===== src/rtl/if_id_stage_if.sv =====
// Instruction-memory fetch bus between the IF stage and instruction memory.
// Zero-latency protocol: rdata is valid in the same cycle whenever ready is high.
interface if_id_stage_if #(
  parameter int ADDR_W = 32,
  parameter int INST_W = 32
);
  logic [ADDR_W-1:0] addr;
  logic              req;
  logic              ready;
  logic [INST_W-1:0] rdata;

  // The fetch stage drives the address and request, and the memory answers.
  modport master (output addr, output req, input ready, input rdata);
  modport slave  (input addr, input req, output ready, output rdata);
endinterface


===== src/rtl/if_id_stage.sv =====
// IF stage plus the IF/ID pipeline register.
// Owns the PC, issues fetches, and applies redirect, stall and bubble rules.
// Keeps saturating debug counters for stall and flush events.
module if_id_stage #(
  parameter int                ADDR_W   = 32,
  parameter int                INST_W   = 32,
  parameter logic [ADDR_W-1:0] RESET_PC = 32'h0000_0000,
  parameter logic [INST_W-1:0] NOP      = 32'h0000_0013,
  parameter int                CNT_W    = 16
) (
  input  logic               clk,
  input  logic               rst_n,
  input  logic               hold_flag,
  input  logic               jump_flag,
  input  logic [ADDR_W-1:0]  jump_addr,
  if_id_stage_if.master      imem,
  output logic [INST_W-1:0]  id_inst,
  output logic [ADDR_W-1:0]  id_pc,
  output logic               id_valid,
  output logic [CNT_W-1:0]   stall_cnt,
  output logic [CNT_W-1:0]   flush_cnt
);

  typedef enum logic [0:0] {
    S_BOOT = 1'b0,
    S_RUN  = 1'b1
  } state_t;

  // The low two bits of a redirect target are forced to zero.
  localparam logic [ADDR_W-1:0] ALIGN_MASK = {{(ADDR_W-2){1'b1}}, 2'b00};
  localparam logic [CNT_W-1:0]  CNT_MAX    = {CNT_W{1'b1}};

  state_t              state_q;
  logic                imem_req_q;
  logic [ADDR_W-1:0]   pc_q,        pc_d;
  logic [INST_W-1:0]   id_inst_q,   id_inst_d;
  logic [ADDR_W-1:0]   id_pc_q,     id_pc_d;
  logic                id_valid_q,  id_valid_d;
  logic [CNT_W-1:0]    stall_cnt_q, stall_cnt_d;
  logic [CNT_W-1:0]    flush_cnt_q, flush_cnt_d;

  // Saturating increment: once the counter reaches all-ones it stays there.
  function automatic logic [CNT_W-1:0] sat_inc(input logic [CNT_W-1:0] v);
    if (v == CNT_MAX) begin
      return v;
    end else begin
      return v + CNT_W'(1);
    end
  endfunction

  // Boot/run controller: one idle cycle after reset, after which it runs until the next reset.
  always_ff @(posedge clk or negedge rst_n) begin
    if (!rst_n) begin
      state_q    <= S_BOOT;
      imem_req_q <= 1'b0;
    end else begin
      case (state_q)
        S_BOOT: begin
          state_q    <= S_RUN;
          imem_req_q <= 1'b1;
        end
        S_RUN: begin
          state_q    <= S_RUN;
          imem_req_q <= 1'b1;
        end
        default: begin
          state_q    <= S_BOOT;
          imem_req_q <= 1'b0;
        end
      endcase
    end
  end

  // Next-state logic for PC, IF/ID and the counters. The priority is redirect, then stall, then bubble, then advance.
  always_comb begin
    pc_d        = pc_q;
    id_inst_d   = id_inst_q;
    id_pc_d     = id_pc_q;
    id_valid_d  = id_valid_q;
    stall_cnt_d = stall_cnt_q;
    flush_cnt_d = flush_cnt_q;
    if (state_q == S_RUN) begin
      if (jump_flag) begin
        // The instruction fetched this cycle is on the wrong path.
        pc_d        = jump_addr & ALIGN_MASK;
        id_inst_d   = NOP;
        id_valid_d  = 1'b0;
        flush_cnt_d = sat_inc(flush_cnt_q);
      end else if (hold_flag) begin
        // Load-use stall: freeze PC and IF/ID together.
        stall_cnt_d = sat_inc(stall_cnt_q);
      end else if (!imem.ready) begin
        // No data from memory: send a bubble and retry the same PC.
        id_inst_d  = NOP;
        id_valid_d = 1'b0;
      end else begin
        id_inst_d  = imem.rdata;
        id_pc_d    = pc_q;
        id_valid_d = 1'b1;
        pc_d       = pc_q + ADDR_W'(4);
      end
    end else begin
      // While booting, hold the PC and keep NOP in IF/ID.
      pc_d = pc_q;
    end
  end

  // Datapath and counter registers.
  always_ff @(posedge clk or negedge rst_n) begin
    if (!rst_n) begin
      pc_q        <= RESET_PC;
      id_inst_q   <= NOP;
      id_pc_q     <= {ADDR_W{1'b0}};
      id_valid_q  <= 1'b0;
      stall_cnt_q <= {CNT_W{1'b0}};
      flush_cnt_q <= {CNT_W{1'b0}};
    end else begin
      pc_q        <= pc_d;
      id_inst_q   <= id_inst_d;
      id_pc_q     <= id_pc_d;
      id_valid_q  <= id_valid_d;
      stall_cnt_q <= stall_cnt_d;
      flush_cnt_q <= flush_cnt_d;
    end
  end

  assign imem.addr = pc_q;
  assign imem.req  = imem_req_q;
  assign id_inst   = id_inst_q;
  assign id_pc     = id_pc_q;
  assign id_valid  = id_valid_q;
  assign stall_cnt = stall_cnt_q;
  assign flush_cnt = flush_cnt_q;

endmodule

===== src/flat_wrapper.sv =====
// flat-port wrapper written by rule: the top's interface ports become plain ports
module if_id_stage_flat 
#(
  parameter int                ADDR_W   = 32,
  parameter int                INST_W   = 32,
  parameter logic [ADDR_W-1:0] RESET_PC = 32'h0000_0000,
  parameter logic [INST_W-1:0] NOP      = 32'h0000_0013,
  parameter int                CNT_W    = 16
)
  (clk, rst_n, hold_flag, jump_flag, jump_addr, id_inst, id_pc, id_valid, stall_cnt, flush_cnt, imem_addr, imem_req, imem_ready, imem_rdata);
  if_id_stage_if #(.ADDR_W(ADDR_W), .INST_W(INST_W)) imem_i ();
  input  logic clk;
  input  logic rst_n;
  input  logic hold_flag;
  input  logic jump_flag;
  input  logic [ADDR_W-1:0] jump_addr;
  output logic [INST_W-1:0] id_inst;
  output logic [ADDR_W-1:0] id_pc;
  output logic id_valid;
  output logic [CNT_W-1:0] stall_cnt;
  output logic [CNT_W-1:0] flush_cnt;
  output wire logic [$bits(imem_i.addr)-1:0] imem_addr;
  output wire logic [$bits(imem_i.req)-1:0] imem_req;
  input wire logic [$bits(imem_i.ready)-1:0] imem_ready;
  input wire logic [$bits(imem_i.rdata)-1:0] imem_rdata;
  assign imem_addr = imem_i.addr;
  assign imem_req = imem_i.req;
  assign imem_i.ready = imem_ready;
  assign imem_i.rdata = imem_rdata;
  if_id_stage #(.ADDR_W(ADDR_W), .INST_W(INST_W), .RESET_PC(RESET_PC), .NOP(NOP), .CNT_W(CNT_W)) u_core (.clk(clk), .rst_n(rst_n), .hold_flag(hold_flag), .jump_flag(jump_flag), .jump_addr(jump_addr), .imem(imem_i), .id_inst(id_inst), .id_pc(id_pc), .id_valid(id_valid), .stall_cnt(stall_cnt), .flush_cnt(flush_cnt));
endmodule

===== config.mk =====
export PLATFORM = asap7
export DESIGN_NAME = if_id_stage_flat
export DESIGN_NICKNAME = d
export VERILOG_FILES = /design/src/rtl/if_id_stage_if.sv /design/src/rtl/if_id_stage.sv /design/src/flat_wrapper.sv
export SDC_FILE = /design/constraint.sdc
export NUM_CORES = 1
export LEC_CHECK = 0
export BUFFER_PORTS_ARGS = -buffer_cell BUFx2_ASAP7_75t_R
export CAP_MARGIN = 20
export CORE_MARGIN = 1
export CORE_UTILIZATION = 40
export CORNER = TC
export CTS_BUF_LIST = BUFx8_ASAP7_75t_R BUFx16f_ASAP7_75t_R
export DETAILED_ROUTE_END_ITERATION = 8
export PLACE_DENSITY_LB_ADDON = 0.15
export SYNTH_ARGS = -nofsm -noshare
export SYNTH_HDL_FRONTEND = slang
export SYNTH_SLANG_ARGS = --single-unit

===== constraint.sdc =====
# times in ps, capacitances in fF
create_clock -name clk -period 325 [get_ports clk]
set_clock_uncertainty 5 [all_clocks]
set_input_delay 16.25 -clock clk [delete_from_list [all_inputs] [get_ports clk]]
set_output_delay 16.25 -clock clk [all_outputs]
set_load 1 [all_outputs]

### Yosys cells after proc, flatten, opt, wreduce, memory -nomap -nowiden

Cells that the tools add are included.

| operators by class | value |
|---|---|
| $add $sub $neg | 3 |
| equal/unequal tests | 3 |
| mux-type cells | 9 |
| bitwise gates (word level) | 4 |
| reductions and logical operators | 6 |

Operators with widths:

| kind | count |
|---|---|
| $mux W32 | 6 |
| $add A16 B1 Y16 const B | 2 |
| $add A32 B3 Y32 const B | 1 |
| $eq A16 B16 Y1 const B | 2 |
| $reduce_and A4 Y1 | 2 |
| $reduce_and A3 Y1 | 2 |
| $not A1 Y1 | 4 |
| $mux W1 | 3 |
| $ne A2 B1 Y1 const B | 1 |
| $reduce_and A2 Y1 | 1 |
| $reduce_bool A2 Y1 | 1 |

| word-level totals | value |
|---|---|
| register bits after elaboration | 130 |
| output and inout port bits | 130 |
| logic and storage cells | 32 |

### Logic depth before layout (Yosys ltp)

Gate-level depths: netlist (run 1).

| logic depth | value |
|---|---|
| word-level depth | 4 |
| depth in mapped cells | 7 |

### Worst setup path before layout (run 1)

Ideal clock, no wire load.

| path | value |
|---|---|
| path kind | register to register |
| from | register u_core.pc_q[2] (netlist: u_core.imem.addr[2]) |
| to | register u_core.pc_q[19] (netlist: u_core.imem.addr[19]) |
| setup time | 27.0 ps |
| data arrival time | 284.7 ps |
| setup slack | 8.3 ps |
| cell stages (with the launch flop) | 8 |
| period minus slack after synthesis | 316.7 ps |
| cell sequence | DFFASRHQNx1 -> OR3x1 -> BUFx2 -> OR4x1 -> BUFx6f -> OR4x1 -> AO21x1 -> AOI22x1 |

| between the ends | value |
|---|---|
| cells in the longest elaborated chain, start to end | 4 |

Ends and longest elaborated chain:

| element | RTL line | RTL |
|---|---|---|
| start, declared | if_id_stage.sv:35 | `logic [ADDR_W-1:0] pc_q, pc_d;` |
| start signal, assigned | if_id_stage.sv:118 | `pc_q <= pc_d;` |
| $add A32 B3 Y32 | if_id_stage.sv:100 | `pc_d = pc_q + ADDR_W'(4);` |
| $mux W32 | if_id_stage.sv:92 | `end else if (!imem.ready) begin` |
| $mux W32 | if_id_stage.sv:89 | `end else if (hold_flag) begin` |
| $mux W32 | if_id_stage.sv:83 | `if (jump_flag) begin` |

No other way between the ends. The select of a mux whose other input is x is not followed.
A chain may end at the register's enable or synchronous reset.

### Worst setup path after layout (run 1)

| path | value |
|---|---|
| from | register u_core.pc_q[11] (netlist: u_core.imem.addr[11]) |
| to | register u_core.pc_q[22] (netlist: u_core.imem.addr[22]) |

Same word-level chain as after synthesis.

==> results of run 1 <==
## power by group through the flow
stage | combinational [mW] | clock, mW | sequential (mW)
2_1_floorplan | 0.225 | 0 | 0.528
3_3_place_gp | 0.406 | 0 | 0.516
3_5_place_dp | 0.406 | 0 | 0.516
4_1_cts | 0.444 | 0.598 | 0.510
5_1_grt | 0.466 | 0.613 | 0.514
6_report | 0.441 | 0.591 | 0.510
## cell type report
cell class	instances	share of cell area, %
flip-flops and latches	126	34.9
multi-input cells	353	27.3
repair buffers	404	22.2
inverters	139	4.45
tie cells	131	4.18
clock buffers	18	4.00
well taps	112	2.38
clock inverters	12	0.649
## cell families (layout without fill, tap and decap cells)
logic type                after synthesis  count (layout)  share of synthesized area [%]
AOI/OAI and AO/OA                     158             158                           18.4
xor gates and xnor gates               24              24                           4.06
buffers and inverters                 183             573                           10.1
DFF                                   126             126                           50.4
other                                   2             131                         0.0923
and+or+nand+nor                       171             171                           17.0
## through the flow
step           power, mW  std cells  worst slack [ps]  cell area (sq um)  utilization [%]
6_report            1.54       1295              12.9                137             59.1
2_1_floorplan      0.753        793              8.31                100                -
3_3_place_gp       0.921       1105              18.6                119             51.3
3_5_place_dp       0.922       1105              16.8                119             51.3
5_1_grt             1.59       1295              7.38                137             59.1
4_1_cts             1.55       1295              15.5                137             59.1
## metal layers
layer | track usage (%) | vias up
M1 | - | 3106
M2 | 20.4 | 4386
M3 | 20.3 | 484
M4 | 3.11 | 141
M5 | 3.72 | 2
M6 | 0 | 0
M7 | 0 | -
## flip-flops by register name (all words and copies together), names as in the netlist
| name | count |
|---|---|
| u_core.id_valid | 1 |
| u_core.flush_cnt | 16 |
| u_core.imem.addr | 30 |
| u_core.stall_cnt | 16 |
| u_core.state_q | 1 |
| u_core.id_pc | 30 |
| u_core.id_inst | 32 |
## what timing repair did
action | CTS | global route
gates resized for setup | 0 | 0
endpoints found under the hold margin | 107 | 0
hold buffers | 160 | 0
## cells in the final DEF (no fill, tap or decap), drive strengths merged
| cell type | n |
|---|---|
| OA21 | 41 |
| DFFASRHQN | 126 |
| AOI22 | 9 |
| AND3 | 8 |
| BUF | 422 |
| NOR3 | 1 |
| NAND2 | 39 |
| OAI22 | 3 |
| OR4 | 31 |
| NOR2 | 19 |
| OR5 | 11 |
| AO22 | 14 |
| NAND3 | 1 |
| OA211 | 7 |
| OR2 | 12 |
| AND2 | 5 |
| AO32 | 31 |
| AOI21 | 8 |
| AO21 | 34 |
| OR3 | 42 |
| OAI21 | 11 |
| TIEHI | 127 |
| TIELO | 4 |
| AND5 | 2 |
| XNOR2 | 24 |
| INV | 151 |
## path summary, 6_finish.rpt
check                                     startpoint              endpoint  cells after the start
worst max-delay path            u_core.imem.addr[11]  u_core.imem.addr[22]                      6
worst min-delay path                   jump_addr[26]  u_core.imem.addr[26]                      4
worst max register to register  u_core.imem.addr[11]  u_core.imem.addr[22]                      6
worst min register to register     u_core.id_inst[0]     u_core.id_inst[0]                      1
max in group asynchronous                      rst_n       u_core.id_pc[7]                      5
min in group asynchronous                      rst_n     u_core.id_inst[9]                      5
## worst max-delay path, stage by stage (launching register included)
cell,delay (ps)
DFFASRHQNx1,75
OR4x1,48
OR4x1,41
BUFx3,30
OR5x1,54
AOI21x1,14
AO21x1,20
==> out/results.tsv, run 1 <==
metric	value	unit
crit_path_start_kind	flop	
wirelength_m2	841	microns
holdWs	3.13	ps
drt_iter0_markers	150	
yosys-top-cells-area	DFFASRHQNx1, INVx1, OA21x2	
cts-root-buf	BUFx8	
wl	2410	microns
synth_seq_cells	126	
clock_path_buffers	2	
clkSinkCount	126	
drive_gt1_share	44.4	%
p_leak	102	nW
post-cts-setup-buffer-count	0	
dpl.hpwl	1690	microns
first_pass_iters	4	
die_height	17.4	microns
grt_pass1_wl	3790	microns
synth_top_area_share	50.4	%
grt_max_degree	44	
pwr-share-clk	38.3	%
portBuffers	192	
syn_area	94.7	sq um
end_kind	flop	
slew_headroom	36.1	%
gp_congestion	0.556	
ys_top_cells_by_count	INVx1, DFFASRHQNx1, OR3x1, OA21x2, NAND2x1	
tightest_slew	204	ps
seq_area	47.8	sq um
rows	56	
vias	8119	
fin_crit	312	ps
multi_input_area	37.4	sq um
wl_m3	1240	microns
fin_setup_tns	0	ps
nFillCells	1313	
ant_nets	0	
hold_viol_final	0	
routed_via_density	6.27	
nets	1241	
p_sw	0.470	mW
path_clk_slew	12	ps
ir_drop	5370	uV
final.period_utilization	96.0	%
grt_overflow_total	0	
die_w	17.4	microns
htreeDepth	4	
rsz0062_at_grt	no	
cts_buffers	17	
diodes	0	
syn_inst	664	
worstPathArrival	363	ps
initial_core_util	40.9	%
critPathMaxFanout	13	
max_cap_violations	0	
syn_area_per_cell	0.143	sq um
seq_power_share	33.1	%
ys_warn_count	1	
max_freq	3.20	GHz
pin_count	199	
p_int	1.07	mW
wl_per_cell	1.86	microns
synth_cell_type_count	31	
hp-class	input port to flop	
coreArea	232	sq um
outcome	complete, no violations	
ys_async_sr_fraction	100	%
drc	0	
clk_latency	78	ps
setup_viol	0	
syn2layout_area_growth	44.7	%
combPwrFrac	28.6	%
cts_tree	built	
synth_top_cell_by_area	DFFASRHQNx1	
slew_viol_final	0	
sw_frac_of_total	30.5	%
seq_area_frac_synth	50.4	%
synth.most_common_cell	INVx1	
critical_path_class	flop to flop	
dr_wl_m4	203	microns
die_area	302	sq um
cp.required	376	ps
yosys_most_used_dff	DFFASRHQNx1	
power_density	11300	nW/um^2
r2r_slack	13	ps
grt_usage	9.73	%
grt_pass1_vias	7769	
No activity file was read; power rests on OpenSTA's default activity.
==> run 2: changes to the inputs <==
--- a/config.mk
+++ b/config.mk
@@ -12,6 +12,7 @@
 export CORNER = TC
 export CTS_BUF_LIST = BUFx8_ASAP7_75t_R BUFx16f_ASAP7_75t_R
 export DETAILED_ROUTE_END_ITERATION = 8
+export GPL_TIMING_DRIVEN = 0
 export PLACE_DENSITY_LB_ADDON = 0.15
 export SYNTH_ARGS = -nofsm -noshare
 export SYNTH_HDL_FRONTEND = slang
==> run 2 against run 1 <==
The flow now finishes with violations (negative setup slack); critical endpoint is now u_core.imem.addr[19]; sequential cell count did not move; first-iteration DRC count grew 18%; final area up 0.72%; register-to-register slack lost 15 ps; power is 0.75% higher; routed wire length up 7.1%.
==> out/results.tsv, run 2 (synthesized netlist as in run 1, its figures left out) <==
metric	value	unit	change
syn2layout_area_growth	45.7	%	was 44.7%
final_common_cell	BUFx2		unchanged
tightest_slew	176	ps	was 204 ps
max_cap_violations	0		unchanged
slowest_stage	DFFASRHQNx1		unchanged
seq_power_share	33.9	%	was 33.1%
p_leak	103	nW	was 102 nW
wl_m3	1270	microns	was 1240 microns
critical_path_class	flop to flop		unchanged
ir_drop	4720	uV	was 5370 uV
routed_via_density	6.45		was 6.27
mostFrequentLayoutCells	BUFx2, INVx1, TIEHIx1		unchanged
power_density	11300	nW/um^2	about the same
slew_headroom	45.1	%	was 36.1%
grt_usage	10.3	%	was 9.73%
gp_congestion	0.572		was 0.556
total_power	1.55	mW	was 1.54 mW
cts-root-buf	BUFx8		unchanged
sw_frac_of_total	31.2	%	was 30.5%
placed_cells	1099		was 1,105
largest_reg_flops	32		unchanged
dr_wl_m4	239	microns	was 203 microns
wl	2580	microns	was 2410 microns
path_common_cell	OR4x1		unchanged
cp.required	374	ps	was 376 ps
combPwrFrac	26.8	%	was 28.6%
outcome	complete, but fails checks		was complete, no violations
die_height	17.4	microns	unchanged
pin_count	199		unchanged
first_pass_iters	4		unchanged
wirelength_m2	923	microns	was 841 microns
rows	56		unchanged
vias	8413		was 8,119
clock_path_buffers	2		unchanged
crit_family	simple AND/OR/NAND/NOR gates		unchanged
worst_slack	-1.72	ps	was 12.9 ps
htreeDepth	4		unchanged
wl_per_cell	1.98	microns	was 1.86 microns
dpl.hpwl	1840	microns	was 1690 microns
drt_iter0_markers	177		was 150
p_int	1.07	mW	about the same
setup_viol	1		was 0
rsz0062_at_grt	yes		was no
die_area	302	sq um	unchanged
clk_latency	82	ps	was 78 ps
diodes	0		unchanged
pwr-share-clk	39.2	%	was 38.3%
nFillCells	1314		was 1,313
max_freq	3.06	GHz	was 3.20 GHz
initial_core_util	40.9	%	unchanged
clkSinkCount	126		unchanged
nets	1248		was 1,241
fin_setup_tns	-1.72	ps	was 0 ps
crit_chain	OR5x1, OR4x1, BUFx6f, OR4x1, AO21x1, AOI22x1		was OR4x1, OR4x1, BUFx3, OR5x1, AOI21x1, AO21x1
worstPathArrival	376	ps	was 363 ps
slew_viol_final	0		unchanged
grt_pass1_wl	3990	microns	was 3790 microns
cts_tree	built		unchanged
crit_path_start_kind	flop		unchanged
path_clk_slew	13	ps	was 12 ps
grt_max_degree	51		was 44
cts_buffers	17		unchanged
ant_nets	0		unchanged
cp_num_buf_inv	1		unchanged
coreArea	232	sq um	unchanged
hp-class	input port to flop		unchanged
violations	negative setup slack		
grt_pass1_vias	7925		was 7,769
portBuffers	192		unchanged
grt_overflow_total	0		unchanged
p_sw	0.485	mW	was 0.470 mW
final_cell_count_no_fill	1304		was 1,295
final.period_utilization	101	%	was 96.0%
hold_viol_final	0		unchanged
drive_gt1_share	44.8	%	was 44.4%
fin_crit	327	ps	was 312 ps
die_w	17.4	microns	unchanged
drc	0		unchanged
end_kind	flop		unchanged
critPathMaxStageDelay	73	ps	was 75 ps
critPathMaxFanout	8		was 13
holdWs	1.84	ps	was 3.13 ps
run 2: changes by cell type in the layout (fill, tap and decap cells not counted):
| cell | delta |
|---|---|
| OR4x2 | +1 |
| BUFx2 | +36 |
| BUFx6f | -1 |
| INVx1 | +1 |
| BUFx24 | +2 |
| INVx6 | +1 |
| OR4x1 | -1 |
| BUFx3 | -30 |
| INVx2 | -2 |
| INVx5 | +2 |
run 2: per-stage QoR:
step / instance area (sq um) / worst slack (ps) / util, %
CTS: 137 / -0.227 / 59.2
finish: 138 / -1.72 / 59.5
global placement: 118 / -29.1 / 50.7
global route: 138 / -6.70 / 59.5
detailed placement: 119 / -13.6 / 51.1
floorplan: 100 / 8.31 / -
run 2: cell type report:
class                   instances  area [sq um]  share of cell area, %
plain buffers                  43          3.40                   2.46
clock buffers                  18          5.48                   3.97
clock inverters                14          1.15                  0.834
inverters                     139          6.08                   4.40
multi-input cells             353          37.4                   27.1
flip-flops and latches        126          47.8                   34.6
well taps                     112          3.27                   2.37
tie cells                     131          5.73                   4.15
repair buffers                368          27.8                   20.1
run 2: final timing paths:
kind | startpoint | endpoint | slack (ps) | cells past startpoint
worst max-delay path | u_core.imem.addr[6] | u_core.imem.addr[19] | -2 | 6
max in group asynchronous | rst_n | u_core.id_inst[0] | 190 | 5
min in group asynchronous | rst_n | u_core.imem.addr[13] | 7 | 5
worst min-delay path | jump_addr[10] | u_core.imem.addr[10] | 2 | 6
worst min register to register | u_core.stall_cnt[15] | u_core.stall_cnt[15] | 54 | 1
worst max register to register | u_core.imem.addr[6] | u_core.imem.addr[19] | -2 | 6
run 2: worst min-delay path, delay by kind of cell:
kind,cells,cell delay (ps)
buf+inv,4,68
compound gates,2,18
run 2: timing repair:
item,CTS,global route
cloned,0,0
resized for setup,1,1
endpoints found under the setup margin,16,14
hold endpoints to repair,95,0
hold buffers,159,0
pin swaps,0,4
setup buffers,4,11
run 2: layer usage:
metal	GRT usage, %	part of all wire (%)
M2	22.6	36
M3	20.9	49
M7	0	0
M5	3.81	5.7
M4	3.36	9.3
M6	0	0
run 2: power groups by stage:
| stage | logic (mW) | clock network [mW] | registers, mW |
|---|---|---|---|
| detailed placement | 0.362 | 0 | 0.538 |
| floorplan | 0.225 | 0 | 0.528 |
| global placement | 0.357 | 0 | 0.539 |
| global route | 0.440 | 0.632 | 0.532 |
| finish | 0.417 | 0.609 | 0.527 |
| CTS | 0.407 | 0.615 | 0.529 |
==> run 3: changes to the inputs <==
--- a/config.mk
+++ b/config.mk
@@ -13,6 +13,7 @@
 export CTS_BUF_LIST = BUFx8_ASAP7_75t_R BUFx16f_ASAP7_75t_R
 export DETAILED_ROUTE_END_ITERATION = 8
 export GPL_TIMING_DRIVEN = 0
+export HOLD_SLACK_MARGIN = 6.0
 export PLACE_DENSITY_LB_ADDON = 0.15
 export SYNTH_ARGS = -nofsm -noshare
 export SYNTH_HDL_FRONTEND = slang
==> run 3 against run 2 <==
The flow still finishes with violations (negative setup slack); fmax is 0.46% higher; largest cell class unchanged; sequential share of layout area fell by 0.38 points; final area rose by 1.1%; combinational power grew 1%; sequential power barely moved.
==> out/results.tsv, run 3 (synthesized netlist as in run 1, its figures left out) <==
metric	value	unit	change
final.period_utilization	100	%	was 101%
dpl_cell_area	119	sq um	unchanged
htreeDepth	4		unchanged
pin_count	199		unchanged
clk_latency	81	ps	was 82 ps
worstPathArrival	374	ps	was 376 ps
first_pass_iters	4		unchanged
grt_pass1_vias	8003		was 7,925
power_density	11200	nW/um^2	was 11,300 nW/um^2
finalInstanceArea	140	sq um	was 138 sq um
die_w	17.4	microns	unchanged
rows	56		unchanged
critPathMaxFanout	8		unchanged
drc	0		unchanged
cts_buffers	17		unchanged
worst_slack	-0.236	ps	was -1.72 ps
cts_tree	built		unchanged
dpl.hpwl	1840	microns	unchanged
max_freq	3.07	GHz	was 3.06 GHz
p_leak	104	nW	was 103 nW
hold_depth	5		was 6
coreArea	232	sq um	unchanged
crit_chain	OR5x1, OR4x1, BUFx6f, OR4x1, AO21x1, AOI22x1		unchanged
setup_viol	1		unchanged
critPathMaxStageDelay	73	ps	about the same
max_cap_violations	0		unchanged
wl	2610	microns	was 2580 microns
routed_via_density	6.42		was 6.45
slew_viol_final	0		unchanged
nets	1269		was 1,248
holdWs	5.46	ps	was 1.84 ps
grt_max_degree	51		unchanged
hp-class	input port to flop		unchanged
largest_reg_flops	32		unchanged
path_clk_slew	12	ps	was 13 ps
outcome	complete, but fails checks		unchanged
ant_nets	0		unchanged
wl_per_cell	1.97	microns	was 1.98 microns
initial_core_util	40.9	%	unchanged
die_height	17.4	microns	unchanged
diodes	0		unchanged
final_util	60.2	%	was 59.5%
syn2layout_area_growth	47.3	%	was 45.7%
drt_iter0_markers	179		was 177
clock_path_buffers	2		unchanged
slowest_stage	DFFASRHQNx1		unchanged
cp.required	374	ps	about the same
critical_path_class	flop to flop		unchanged
cts-root-buf	BUFx8		unchanged
hold_viol_final	0		unchanged
slew_headroom	45.4	%	was 45.1%
gp_congestion	0.572		unchanged
final_common_cell	BUFx2		unchanged
clkSinkCount	126		unchanged
vias	8507		was 8,413
fin_crit	325	ps	was 327 ps
violations	negative setup slack		unchanged
end_kind	flop		unchanged
r2r_cells	6		unchanged
portBuffers	192		unchanged
crit_path_start_kind	flop		unchanged
die_area	302	sq um	unchanged
rsz0062_at_grt	yes		unchanged
path_common_cell	OR4x1		unchanged
grt_pass1_wl	4010	microns	was 3990 microns
grt_usage	10.4	%	was 10.3%
grt_overflow_total	0		unchanged
tightest_slew	175	ps	was 176 ps
ir_drop	4750	uV	was 4720 uV
nFillCells	1314		unchanged
drive_gt1_share	45.8	%	was 44.8%
total_power	1.56	mW	was 1.55 mW
mostFrequentLayoutCells	BUFx2, INVx1, TIEHIx1		unchanged
## run 3: cell types whose count changed in the layout (fill, tap and decap cells not counted)
cell   previous run  this run
BUFx2           387       408
## run 3: critical path: cells and delay by family (launching register included)
family	cells	cell delay, ps
simple gates	3	150
flops	1	73
compound gates	2	42
buf+inv	1	23
## run 3: final timing paths
kind	from	endpoint	slack, ps
worst max-delay path	u_core.imem.addr[6]	u_core.imem.addr[19]	-0.2
worst max register to register	u_core.imem.addr[6]	u_core.imem.addr[19]	-0.2
min in group asynchronous	rst_n	u_core.id_pc[29]	6
worst min-delay path	jump_addr[6]	u_core.imem.addr[6]	5
worst min register to register	u_core.stall_cnt[15]	u_core.stall_cnt[15]	54
max in group asynchronous	rst_n	u_core.id_inst[0]	190
## run 3: timing repair
item                                    CTS  global route
hold endpoints to repair                 98             5
hold buffers                            175             5
pin swaps                                 0             4
resized for setup                         1             1
setup buffers                             4            11
endpoints found under the setup margin   16            14
## run 3: final cells by class
class                   instances  area [sq um]  area share [%]
clock buffers                  18          5.48            3.93
clock inverters                14          1.15           0.825
flip-flops and latches        126          47.8            34.2
plain buffers                  43          3.40            2.43
well taps                     112          3.27            2.34
tie cells                     131          5.73            4.11
multi-input cells             353          37.4            26.8
repair buffers                389          29.3            21.0
inverters                     139          6.08            4.36
## run 3: power by group
part           total [mW]  internal, mW  switching, mW  leakage [nW]
logic               0.422         0.227          0.195          72.9
registers           0.527         0.470         0.0571          21.6
clock network       0.610         0.376          0.234          9.97
total                1.56          1.07          0.487           104
## run 3: through the flow
stage / TNS (ps) / std cells / setup slack (ps)
2_1_floorplan: 0 / 793 / 8.31
3_3_place_gp: -124 / 1097 / -29.1
3_5_place_dp: -40.3 / 1099 / -13.6
4_1_cts: -0.227 / 1310 / -0.227
5_1_grt: -6.70 / 1325 / -6.70
6_report: -0.236 / 1325 / -0.236
## run 3: layer usage
metal / track usage, % / up-vias / share of wire (%) / wire [microns]
M6: 0 / 0 / 0 / 0
M1: - / 3164 / - / -
M3: 21.0 / 586 / 50 / 1290
M2: 22.8 / 4607 / 36 / 928
M5: 3.81 / 0 / 5.7 / 148
M4: 3.23 / 150 / 9.1 / 237
M7: 0 / - / 0 / 0
